## src/rtl/task_loader.sv

```systemverilog
// task_loader: buffers arrival-stamped task records and releases each one to the scheduler when its arrival time is reached.
// Optional late/drop statistics counters are built only when TASK_LOADER_STATS_EN is defined.
module task_loader #(
    parameter int unsigned DEPTH = 8
) (
    input  logic        clk,
    input  logic        rst,
    input  logic        st,
    input  logic        in_valid,
    output logic        in_ready,
    input  logic [25:0] in_rec,
    output logic        inputtask,
    output logic [19:0] task_in,
    output logic        pending,
    output logic [7:0]  late_cnt,
    output logic [7:0]  drop_cnt
);
    localparam int unsigned AW = $clog2(DEPTH);
    localparam int unsigned CW = AW + 1;
    localparam int unsigned TW = 6;
    localparam int unsigned RW = 26;

    typedef enum logic {
        IDLE = 1'b0,
        RUN  = 1'b1
    } state_t;

    state_t state_q, state_d;

    logic [TW-1:0] timer_q;
    logic [RW-1:0] mem [DEPTH];
    logic [AW-1:0] wr_ptr_q, rd_ptr_q;
    logic [CW-1:0] count_q;
    logic [RW-1:0] head;
    logic          full, empty, push, pop, eligible, zero_burst;

    assign head     = mem[rd_ptr_q];
    assign full     = (count_q == CW'(DEPTH));
    assign empty    = (count_q == '0);
    assign in_ready = !full;
    assign pending  = !empty;
    assign push     = in_valid && !full;

    always_ff @(posedge clk) begin
        if (rst) state_q <= IDLE;
        else     state_q <= state_d;
    end

    // Next state plus the zero-latency release decision on the FIFO head.
    always_comb begin
        state_d    = state_q;
        eligible   = 1'b0;
        zero_burst = 1'b0;
        pop        = 1'b0;
        inputtask  = 1'b0;
        task_in    = '0;
        case (state_q)
            IDLE: begin
                if (st) state_d = RUN;
            end
            RUN: begin
                eligible   = !empty && (head[25:20] <= timer_q);
                zero_burst = (head[19:16] == 4'd0);
                pop        = eligible;
                inputtask  = eligible && !zero_burst;
                if (inputtask) task_in = head[19:0];
            end
            default: state_d = IDLE;
        endcase
    end

    // Timer reads 0 in the first RUN cycle, matching the scheduler's timer.
    always_ff @(posedge clk) begin
        if (rst || state_q == IDLE) timer_q <= '0;
        else                        timer_q <= timer_q + TW'(1);
    end

    always_ff @(posedge clk) begin
        if (rst) begin
            wr_ptr_q <= '0;
            rd_ptr_q <= '0;
            count_q  <= '0;
        end else begin
            if (push) wr_ptr_q <= wr_ptr_q + AW'(1);
            if (pop)  rd_ptr_q <= rd_ptr_q + AW'(1);
            count_q <= count_q + CW'(push) - CW'(pop);
        end
    end

    always_ff @(posedge clk) begin
        if (push) mem[wr_ptr_q] <= in_rec;
    end

`ifdef TASK_LOADER_STATS_EN
    logic [7:0] late_q, drop_q;
    logic       late_ev, drop_ev;

    assign late_ev = inputtask && (head[25:20] < timer_q);
    assign drop_ev = pop && zero_burst;

    // Saturating event counters, cleared by reset.
    always_ff @(posedge clk) begin
        if (rst) begin
            late_q <= '0;
            drop_q <= '0;
        end else begin
            if (late_ev && late_q != 8'hFF) late_q <= late_q + 8'd1;
            if (drop_ev && drop_q != 8'hFF) drop_q <= drop_q + 8'd1;
        end
    end

    assign late_cnt = late_q;
    assign drop_cnt = drop_q;
`else
    assign late_cnt = '0;
    assign drop_cnt = '0;
`endif

endmodule

```

## config.mk

```make
export PLATFORM = asap7
export DESIGN_NAME = task_loader
export DESIGN_NICKNAME = d
export VERILOG_FILES = /design/src/rtl/task_loader.sv
export SDC_FILE = /design/constraint.sdc
export NUM_CORES = 1
export LEC_CHECK = 0
export ABC_AREA = 1
export BUFFER_PORTS_ARGS = -buffer_cell BUFx2_ASAP7_75t_R
export CAP_MARGIN = 20
export CORE_MARGIN = 1
export CORE_UTILIZATION = 32
export CORNER = TC
export CTS_CLUSTER_SIZE = 28
export DETAILED_ROUTE_END_ITERATION = 8
export PLACE_DENSITY_LB_ADDON = 0.15
export SLEW_MARGIN = 20
export SYNTH_ARGS = -nofsm -noshare
export SYNTH_HDL_FRONTEND = slang
export SYNTH_SLANG_ARGS = --single-unit
```

## constraint.sdc

```tcl
# times in ps, capacitances in fF
create_clock -name clk -period 1276 [get_ports clk]
set_input_delay 191.4 -clock clk [delete_from_list [all_inputs] [get_ports clk]]
set_output_delay 191.4 -clock clk [all_outputs]
set_load 1 [all_outputs]
```

After elaboration in Yosys (flattened, before gate mapping) --
Memories as Yosys holds them, arrays and structs flattened. A register that Yosys moved wholly into a read port is not among the register bits. Index checks and enable logic that the tools add are counted.
Cells by class: $add $sub $neg 5, magnitude comparators 1, eq/ne operators 1, multiplexer cells 10, bitwise gates (word level) 1, reductions and logical operators 9
Operators with widths (number):
- 2-to-1 mux 20 bit | 2
- zero test 4 bit | 2
- adder 3 x 1 -> 3 bit (second input constant) | 2
- adder 6 x 1 -> 6 bit (second input constant) | 1
- less-or-equal comparator 6 bit | 1
- 2-to-1 mux 1 bit | 6
- 2-to-1 mux 3 bit | 2
- adder 4 x 1 -> 4 bit | 1
- == test 4 bit (second input constant) | 1
- subtractor 4 x 1 -> 4 bit | 1
- logical AND 1 bit | 3
- zero test 1 bit | 3
- logical OR 1 bit | 1
- NOT 1 bit | 1
Storage, ports and cells: bits in registers 17, bits in writable memories 208, input bits 30, output and inout bits 39, memories 1
Memories:
- mem | words 8, width 26, read ports 1, clocked after Yosys merged registers in 1, wr ports 1, line 31 | logic [RW-1:0] mem [DEPTH];

Depth between registers and ports, before layout --
Gate-level depths: netlist (run 1).
depth in word-level cells 6, depth in mapped cells 19, mapped depth without buffers 18

Worst setup path before layout (run 1) --
Ideal clock, no wire load.
path type register to output, start point register (tool-made name), end point output task_in[10], data arrival time 375.9 ps, slack 708.7 ps, stages on the path, launching flop included 17, cell sequence DFFHQNx1 > BUFx12f > INVx11 > BUFx12f > NOR2x2 > OAI21x1 > AOI21x1 > OAI21x1 > NAND2x1 > NAND2x2 > NOR2x2 > NAND2x2 > OAI21x1 > NAND2x2 > NOR2x2 > BUFx6f > OA211x2
RTL lines:
- end, declared | line 13 | output logic [19:0] task_in,

==> reports/qor.csv, run 1 <==
metric,value,unit
grt_pass1_vias,9275,
synth_top_area_share,0.4168,
cts_max_level,1,
cts-buffers-inserted,15,
max_cap_viol_count,0,
syn_area,159.5,um^2
tightest_slew,213.6,ps
postRouteWirelength,3.423,mm
grt_use_m4,0.01596,
worstPathRequired,1085,ps
nets,1274,
slew_headroom,0.3324,
internal_power,494.2,uW
drc,0,
core,492.6,um^2
p_clk_frac,0.239,
ys_seq_area_frac,0.4168,
numClockSinks,228,
period_share,0.6796,
busiest_layer,M2,
num_vias,10130,
post-cts-setup-buffers,0,
synth.distinct_cells,31,
fin_skew,7.345,ps
slew_viol_final,0,
firstDrtPassIters,4,
cts_tree,built,
rrSetupSlack,685,ps
ys_async_sr_fraction,0,
rows,82,
dieArea,591.8,um^2
synth_top_area_cell,DFFHQNx1,
grt_overflow,0,
fmax,1153,MHz
syn_inst,1257,
swShare,0.2988,
fin_tns_setup,0,ps
synth_flop_cell,DFFHQNx1,
placed_area,160.7,um^2
arrival,676,ps
power_density,4233,nW/um^2
track_usage,0.06865,
hold_violations,0,
io_buffers,52,
min_path_cells,1,
wl_m3,1.526,mm
synthTopCellsByArea,"DFFHQNx1, AO21x1, NOR2x1",
worstSkewPairLatency,82,ps
die_h,24.33,um
dr_wl_m4,186,um
drt-initial-drc-count,274,
grt_pass1_wl,5.167,mm
cts_root_buf,BUFx8,
gp_congestion,0.5267,
final_util,0.3381,
min_path_type,reg2reg,
rsz0062_at_grt,no,
status,finished clean,
insertedDiodeCount,0,
grt_use_m2,0.1766,
ff2ff_path_depth,16,
vias_per_cell,7.158,
hold_start,rd_ptr_q[2],
area_growth,4.405,%
cp-start-kind,register,
ys_warn_count,1,
io_pins,69,
peakVddDrop,1.140,mV
p_leak,0.1417,uW
critPathMaxFanout,45,
wl_m2,1.623,mm
final_area,166.5,um^2
routedWlPerCell,2.419,um
syn_avg_cell_area,0.1269,um^2
path_clk_slew,15,ps
finalSetupViolCount,0,
seqPwrFrac,0.480,
post_cts_resized,0,
start_util,0.3239,
p_total,705.0,uW
postCtsHoldBufs,0,
grt_max_degree,119,
place_hpwl,1.884,mm
clock_path_buffers,3,
postRouteAntennaNets,0,
layout_min_cycle_time,867.2,ps
drive_above_1_share,0.1191,
power.switching,210.7,uW
grt_use_m3,0.1305,
rr_endpoint,count_q[2],
ys_ff_latch,228,
p_comb_frac,0.280,
critPathCaptureType,primary output,
die_w,24.33,um
critPathKind,reg2out,
[Yosys cell counts (2+ instances only)]
| master | number |
|---|---|
| AO21x1 | 345 |
| NOR2x1 | 248 |
| DFFHQNx1 | 228 |
| BUFx2 | 95 |
| AOI21x1 | 58 |
| OAI21x1 | 55 |
| NAND2x1 | 52 |
| INVx1 | 50 |
| AND2x2 | 22 |
| AND3x1 | 22 |
| OA211x2 | 16 |
| OR3x1 | 16 |
| BUFx4f | 5 |
| BUFx6f | 5 |
| AO32x1 | 4 |
| NAND2x2 | 4 |
| NAND3x1 | 4 |
| NOR2x2 | 4 |
| OA21x2 | 4 |
| AND2x4 | 3 |
| BUFx12f | 3 |
| NOR3x1 | 3 |
| AOI211x1 | 2 |
| XOR2x2 | 2 |
[placed cells by master, fill, tap and decap left out, types with 3 or more instances in the layout]
cell      count
AO21x1      345
NOR2x1      248
DFFHQNx1    225
AOI21x1      58
OAI21x1      55
BUFx2        55
NAND2x1      52
INVx1        49
AND3x1       22
AND2x2       22
OR3x1        16
OA211x2      16
TIELOx1      16
BUFx16f      12
BUFx3        10
NAND3x1       4
NAND2x2       4
NOR2x2        4
AO32x1        4
OA21x2        4
NOR3x1        3
AND2x4        3
BUFx8         3
[power groups by stage]
stage                     Combinational (uW)  Sequential, uW  Clock (uW)
after detailed placement                 198             346           0
after global routing                     209             342         178
after CTS                                199             339         172
after floorplan                          185             342           0
after global placement                   198             346           0
final                                    198             339         169
[stage by stage]
step / instances / setup WS, ps / hold WS [ps]
5_1_grt: 1415 / 370.2 / 62.03
4_1_cts: 1415 / 404.9 / 58.81
2_1_floorplan: 1272 / 708.7 / 57.10
3_5_place_dp: 1390 / 493.4 / 54.25
6_report: 1415 / 408.8 / 58.88
3_3_place_gp: 1390 / 507.4 / 53.72
[critical path: stages, from the launching register on]
cell,delay (ps)
DFFHQNx2,115
INVx2,111
NAND3x1,69
NAND2x1,19
NAND2x1,20
AOI21x1,16
OAI21x1,15
NOR2x1,16
NAND2x2,18
OAI21x1,20
NAND2x2,32
NOR2x2,36
OA211x2,57
BUFx2,21
[cell type report]
cell class                 count  area, um^2
inverter                      52       2.449
timing repair buffer          63       4.811
multi-input combinational    867       81.44
tap                          164       4.782
fill                        2376       326.0
sequential                   228       66.54
tie                           16      0.6998
clock buffer                  23       5.672
clock inverter                 2      0.1458
[sequential cells by signal, indices dropped and copies added (netlist names), named ones only]
register	flops
state_q	1
count_q	4
rd_ptr_q	3
mem	208
wr_ptr_q	3
timer_q	6
[logic make-up (layout without fill, tap and decap cells)]
logic type / after synthesis / after routing / synth area share
AO/OA/AOI/OAI: 485 / 485 / 0.2921
adder cells (fa/ha/maj): 1 / 1 / 0.001280
other: 1 / 16 / 0.0002742
XOR/XNOR: 2 / 2 / 0.002011
buffers and inverters: 161 / 140 / 0.07239
flip-flops: 228 / 228 / 0.4168
AND/OR/NAND/NOR: 379 / 379 / 0.2152
[worst max-delay path by stage]
stage                         from     endpoint  slack [ps]
after floorplan           register  task_in[10]         709
after global placement    register   task_in[2]         507
after detailed placement  register   task_in[3]         493
after CTS                 register   task_in[3]         405
after global routing      register   task_in[3]         370
final                     register   task_in[3]         409
[metal layers]
layer / part of all wire / up-vias
M6: 0 / 0
M4: 0.054 / 56
M1: - / 4128
M3: 0.45 / 305
M5: 0.025 / 0
M7: 0 / -
M2: 0.47 / 5639
(Power assumes the default switching activity.)
==> run 2: changes to the inputs <==
==> constraint.sdc (replaced) <==
# times in ps, capacitances in fF
create_clock -name clk -period 700 [get_ports clk]
set_input_delay 105 -clock clk [delete_from_list [all_inputs] [get_ports clk]]
set_output_delay 105 -clock clk [all_outputs]
set_load 1 [all_outputs]
==> run 2 against run 1 <==
  * Utilization increased by 0.28 points
  * Via count increased by 0.22%
  * Hold slack got worse by 23 ps
  * Largest power group unchanged
  * Critical path depth increased by 2
  * First-iteration DRC count decreased by 32%
  * Global-route usage about the same
  * Routed wire length decreased by 0.44%
  * Final area increased by 0.81%
  * Combinational power increased by 84%
  * Worst setup slack got worse by 380 ps
  * Sequential cell count unchanged
==> reports/qor.csv, run 2 (same netlist as run 1, synthesis figures left out) <==
metric,value,unit,change
worstPathCellList,BUFx12f > AOI21x1 > OAI21x1 > INVx1 > NOR2x1 > OAI21x1 > NAND2x1 > NAND2x2 > NOR2x2 > NAND2x2 > OAI21x1 > NAND2x2 > NOR2x2 > OA211x2 > BUFx2,,
max_stage_delay,88,ps,-27 ps
io_pins,69,,unchanged
die_h,24.33,um,unchanged
vias_per_cell,7.128,,-0.42%
gp_congestion,0.5119,,-2.8%
firstDrtPassIters,3,,-1
fin_skew,8.196,ps,+0.8507 ps
cts_tree,built,,
drc,0,,unchanged
insertedDiodeCount,0,,unchanged
seqPwrFrac,0.475,,-0.005
multi_input_area,81.59,um^2,+0.18%
postCtsHoldBufs,0,,unchanged
nets,1283,,+0.71%
place_hpwl,1.894,mm,+0.51%
critical_path_buf_inv_count,3,,+1
numClockSinks,228,,unchanged
power.switching,388.9,uW,+85%
peakVddDrop,1.996,mV,+75%
dieArea,591.8,um^2,unchanged
worstPathRequired,595,ps,-490 ps
tightest_slew,207.2,ps,-6.457 ps
track_usage,0.06846,,-0.0001906
num_vias,10150,,+0.22%
worst_path_max_delay_cell,DFFHQNx3,,
cts_max_level,1,,unchanged
worstSkewPairLatency,83,ps,about the same
start_util,0.3239,,unchanged
largest_reg_flops,208,,unchanged
regArea,66.54,um^2,unchanged
cts_root_buf,BUFx8,,
routedWlPerCell,2.393,um,-1.1%
fin_tns_setup,0,ps,unchanged
mostFrequentLayoutCells,"AO21x1, NOR2x1, DFFHQNx1, AOI21x1, OAI21x1",,
critPathMaxFanout,106,,+140%
rsz0062_at_grt,no,,
slew_headroom,0.3525,,+0.02018
grt_pass1_wl,5.161,mm,-0.12%
core,492.6,um^2,unchanged
max_cap_viol_count,0,,unchanged
cpLargestDelayFamily,simple AND/OR/NAND/NOR gates,,
arrival,563,ps,-113 ps
critPathCaptureType,primary output,,
layout_commonest_cell,AO21x1,,
cp-start-kind,register,,
postRouteAntennaNets,0,,unchanged
clock_path_buffers,3,,unchanged
reg_top3,"mem (208), timer_q (6), count_q (4)",,
cts-buffers-inserted,15,,unchanged
p_clk_frac,0.244,,+0.005
period_share,0.9543,,
grt_overflow,0,,unchanged
drive_above_1_share,0.1254,,+0.006292
n_fill_cell,2339,,-1.6%
path_clk_slew,16,ps,about the same
status,finished clean,,
dp.cells,1393,,+0.22%
p_comb_frac,0.281,,about the same
hold_violations,0,,unchanged
fmax,1497,MHz,
rows,82,,unchanged
critPathKind,reg2out,,
area_growth,5.255,%,
grt_pass1_vias,9328,,+0.57%
setup_ws,31.96,ps,-376.8 ps
drt-initial-drc-count,185,,-32%
p_leak,0.1448,uW,+2.2%
io_buffers,52,,unchanged
wl_m3,1.508,mm,-1.2%
layout_min_cycle_time,668.0,ps,
die_w,24.33,um,unchanged
pre_cts_ws,94.14,ps,-399.3 ps
layout.cells.non_filler,1424,,+0.64%
postRouteWirelength,3.408,mm,-0.44%
finalSetupViolCount,0,,unchanged
grt_max_degree,107,,-10%
min_path_type,in2reg,,
largest-register,mem,,
internal_power,909.9,uW,+84%
swShare,0.2994,,+0.0005686
power_density,7736,nW/um^2,+83%
dr_wl_m4,179,um,-3.8%
wl_m2,1.644,mm,+1.3%
slew_viol_final,0,,unchanged
run 2: timing repair:
item	CTS	global route
resized for setup	0	2
setup buffers	0	5
setup endpoints to repair	0	16
run 2: per-layer routing:
metal / GRT usage / part of all wire
M2: 0.1775 / 0.48
M3: 0.1297 / 0.44
M4: 0.01366 / 0.053
M5: 0.01309 / 0.022
M6: 0 / 0
M7: 0 / 0
run 2: power by group through the flow:
stage	clock (uW)	sequential (uW)	combinational [uW]
6_report	317	617	365
5_1_grt	334	622	387
3_3_place_gp	0	630	361
2_1_floorplan	0	623	337
3_5_place_dp	0	630	362
4_1_cts	322	618	364
run 2: through the flow:
step / utilization / total power [uW] / area (um^2) / hold WS (ps)
floorplan: - / 960.1 / 160.2 / 57.10
global placement: 0.3273 / 991.8 / 161.2 / 53.20
detailed placement: 0.3273 / 991.8 / 161.2 / 54.05
CTS: 0.3396 / 1304 / 167.3 / 32.80
global route: 0.3409 / 1343 / 167.9 / 31.02
finish: 0.3409 / 1299 / 167.9 / 35.71
run 2: final timing paths:
path | to | slack [ps] | start | depth (start not counted)
setup / recovery | task_in[3] | 32 | register | 15
hold / removal | count_q[2] | 36 | rst | 2
setup reg to reg | count_q[2] | 208 | register | 18
hold reg to reg | register | 58 | rd_ptr_q[1] | 2
run 2: cell type report:
cell class,instances,area share
tap,164,0.02848
timing repair buffer,71,0.03456
inverter,52,0.01459
multi-input combinational,868,0.4859
clock buffer,23,0.03508
sequential,228,0.3963
tie,16,0.004168
clock inverter,2,0.0008684
==> run 3: changes to the inputs <==
--- a/config.mk
+++ b/config.mk
@@ -14,6 +14,7 @@
 export CTS_CLUSTER_SIZE = 28
 export DETAILED_ROUTE_END_ITERATION = 8
 export PLACE_DENSITY_LB_ADDON = 0.15
+export RECOVER_POWER = 50
 export SLEW_MARGIN = 20
 export SYNTH_ARGS = -nofsm -noshare
 export SYNTH_HDL_FRONTEND = slang
==> run 3 against run 2 <==
  * Final area is essentially flat
  * Final cell count is the same
  * Global-route usage is the same
  * Largest cell class unchanged
  * Combinational power is essentially flat
==> reports/qor.csv, run 3 (same netlist as run 1, synthesis figures left out) <==
metric,value,unit,change
status,finished clean,,
area_growth,5.191,%,about the same
swShare,0.2993,,about the same
pre_cts_ws,94.14,ps,unchanged
peakVddDrop,1.997,mV,about the same
max_cap_viol_count,0,,unchanged
cp-start-kind,register,,
seqPwrFrac,0.475,,about the same
num_vias,10140,,-0.069%
max_stage_delay,88,ps,about the same
gp_congestion,0.5119,,unchanged
slew_headroom,0.1088,,-0.2437
slew_viol_final,0,,unchanged
nets,1283,,unchanged
mostFrequentLayoutCells,"AO21x1, NOR2x1, DFFHQNx1, BUFx2, AOI21x1",,
cts_max_level,1,,unchanged
start_util,0.3239,,unchanged
hold_violations,0,,unchanged
vias_per_cell,7.123,,about the same
drc,0,,unchanged
layout_min_cycle_time,667.5,ps,-0.5111 ps
reg_top3,"mem (208), timer_q (6), count_q (4)",,
p_comb_frac,0.281,,about the same
die_w,24.33,um,unchanged
worst_path_max_delay_cell,DFFHQNx3,,
die_h,24.33,um,unchanged
grt_use_m3,0.1297,,unchanged
power.switching,388.8,uW,about the same
min_path_type,in2reg,,
critPathKind,reg2out,,
grt_max_degree,107,,unchanged
arrival,563,ps,about the same
cts-buffers-inserted,15,,unchanged
clock_path_buffers,3,,unchanged
worstPathCellList,BUFx12f > AOI21x1 > OAI21x1 > INVx1 > NOR2x1 > OAI21x1 > NAND2x1 > NAND2x2 > NOR2x2 > NAND2x2 > OAI21x1 > NAND2x2 > NOR2x2 > OA211x2 > BUFx2,,
place_hpwl,1.894,mm,unchanged
critPathMaxFanout,106,,unchanged
internal_power,910.1,uW,about the same
drt-initial-drc-count,193,,+4.3%
insertedDiodeCount,0,,unchanged
numClockSinks,228,,unchanged
worstPathRequired,595,ps,about the same
rows,82,,unchanged
multi_input_area,81.59,um^2,unchanged
n_fill_cell,2340,,+0.043%
largest-register,mem,,
cts_tree,built,,
layout_commonest_cell,AO21x1,,
largest_reg_flops,208,,unchanged
postRouteAntennaNets,0,,unchanged
io_pins,69,,unchanged
routedWlPerCell,2.393,um,unchanged
rsz0062_at_grt,no,,
drive_above_1_share,0.1254,,unchanged
ff2ff_path_depth,18,,unchanged
critPathCaptureType,primary output,,
postCtsHoldBufs,0,,unchanged
worstSkewPairLatency,83,ps,about the same
grt_use_m2,0.1775,,unchanged
finalSetupViolCount,0,,unchanged
grt_pass1_wl,5.161,mm,unchanged
fin_skew,8.179,ps,-0.01718 ps
p_leak,0.1444,uW,-0.29%
fmax,1498,MHz,about the same
regArea,66.54,um^2,unchanged
period_share,0.9536,,about the same
grt_overflow,0,,unchanged
cts_root_buf,BUFx8,,
firstDrtPassIters,3,,unchanged
busiest_layer,M2,,
core,492.6,um^2,unchanged
setup_ws,32.47,ps,+0.5111 ps
grt_pass1_vias,9328,,unchanged
tightest_slew,285.2,ps,+77.99 ps
grt_use_m4,0.01366,,unchanged
min_path_cells,2,,unchanged
fin_tns_setup,0,ps,unchanged
io_buffers,52,,unchanged
p_clk_frac,0.244,,about the same
power_density,7741,nW/um^2,about the same
hold_start,rst,,
path_clk_slew,16,ps,about the same
dieArea,591.8,um^2,unchanged
postRouteWirelength,3.408,mm,unchanged
track_usage,0.06846,,unchanged
## run 3: area by class of cell
class	instances	share of cell area
sequential	228	0.3966
clock inverter	2	0.0008689
tie	16	0.004171
tap	164	0.02850
clock buffer	23	0.03510
timing repair buffer	71	0.03397
multi-input combinational	868	0.4862
inverter	52	0.01460
## run 3: stage by stage
step / std cells / cell area (um^2) / hold slack, ps / power, uW / utilization
2_1_floorplan: 1272 / 160.2 / 57.10 / 960.1 / -
3_3_place_gp: 1393 / 161.2 / 53.20 / 991.8 / 0.3273
3_5_place_dp: 1393 / 161.2 / 54.05 / 991.8 / 0.3273
4_1_cts: 1418 / 167.3 / 32.80 / 1304 / 0.3396
5_1_grt: 1424 / 167.8 / 31.02 / 1343 / 0.3407
6_report: 1424 / 167.8 / 35.74 / 1299 / 0.3407
## run 3: routing by layer
| metal | up-vias | wire [um] |
|---|---|---|
| M1 | 4147 | - |
| M2 | 5630 | 1645 |
| M3 | 310 | 1511 |
| M4 | 56 | 175 |
| M5 | 0 | 75 |
| M6 | 0 | 0 |
| M7 | - | 0 |
## run 3: path summary, 6_finish.rpt
path                endpoint  slack [ps]
hold / removal    count_q[2]          36
setup reg to reg  count_q[2]         209
setup / recovery  task_in[3]          32
hold reg to reg     register          58
## run 3: repair_timing
| item | CTS | global route |
|---|---|---|
| setup buffers | 0 | 5 |
| resized for setup | 0 | 2 |
| setup endpoints to repair | 0 | 16 |
## run 3: power groups by stage
stage               clock network, uW  logic, uW  registers (uW)
floorplan                           0        337             623
global placement                    0        361             630
detailed placement                  0        362             630
CTS                               322        364             618
global route                      334        387             622
finish                            317        365             617
## run 3: worst max-delay path, delay by kind of cell, from the launching register on
family                 cells  cell delay (ps)
and+or+nand+nor            7              144
AOI/OAI and AO/OA          5              135
DFF                        1               88
buffers and inverters      3               82
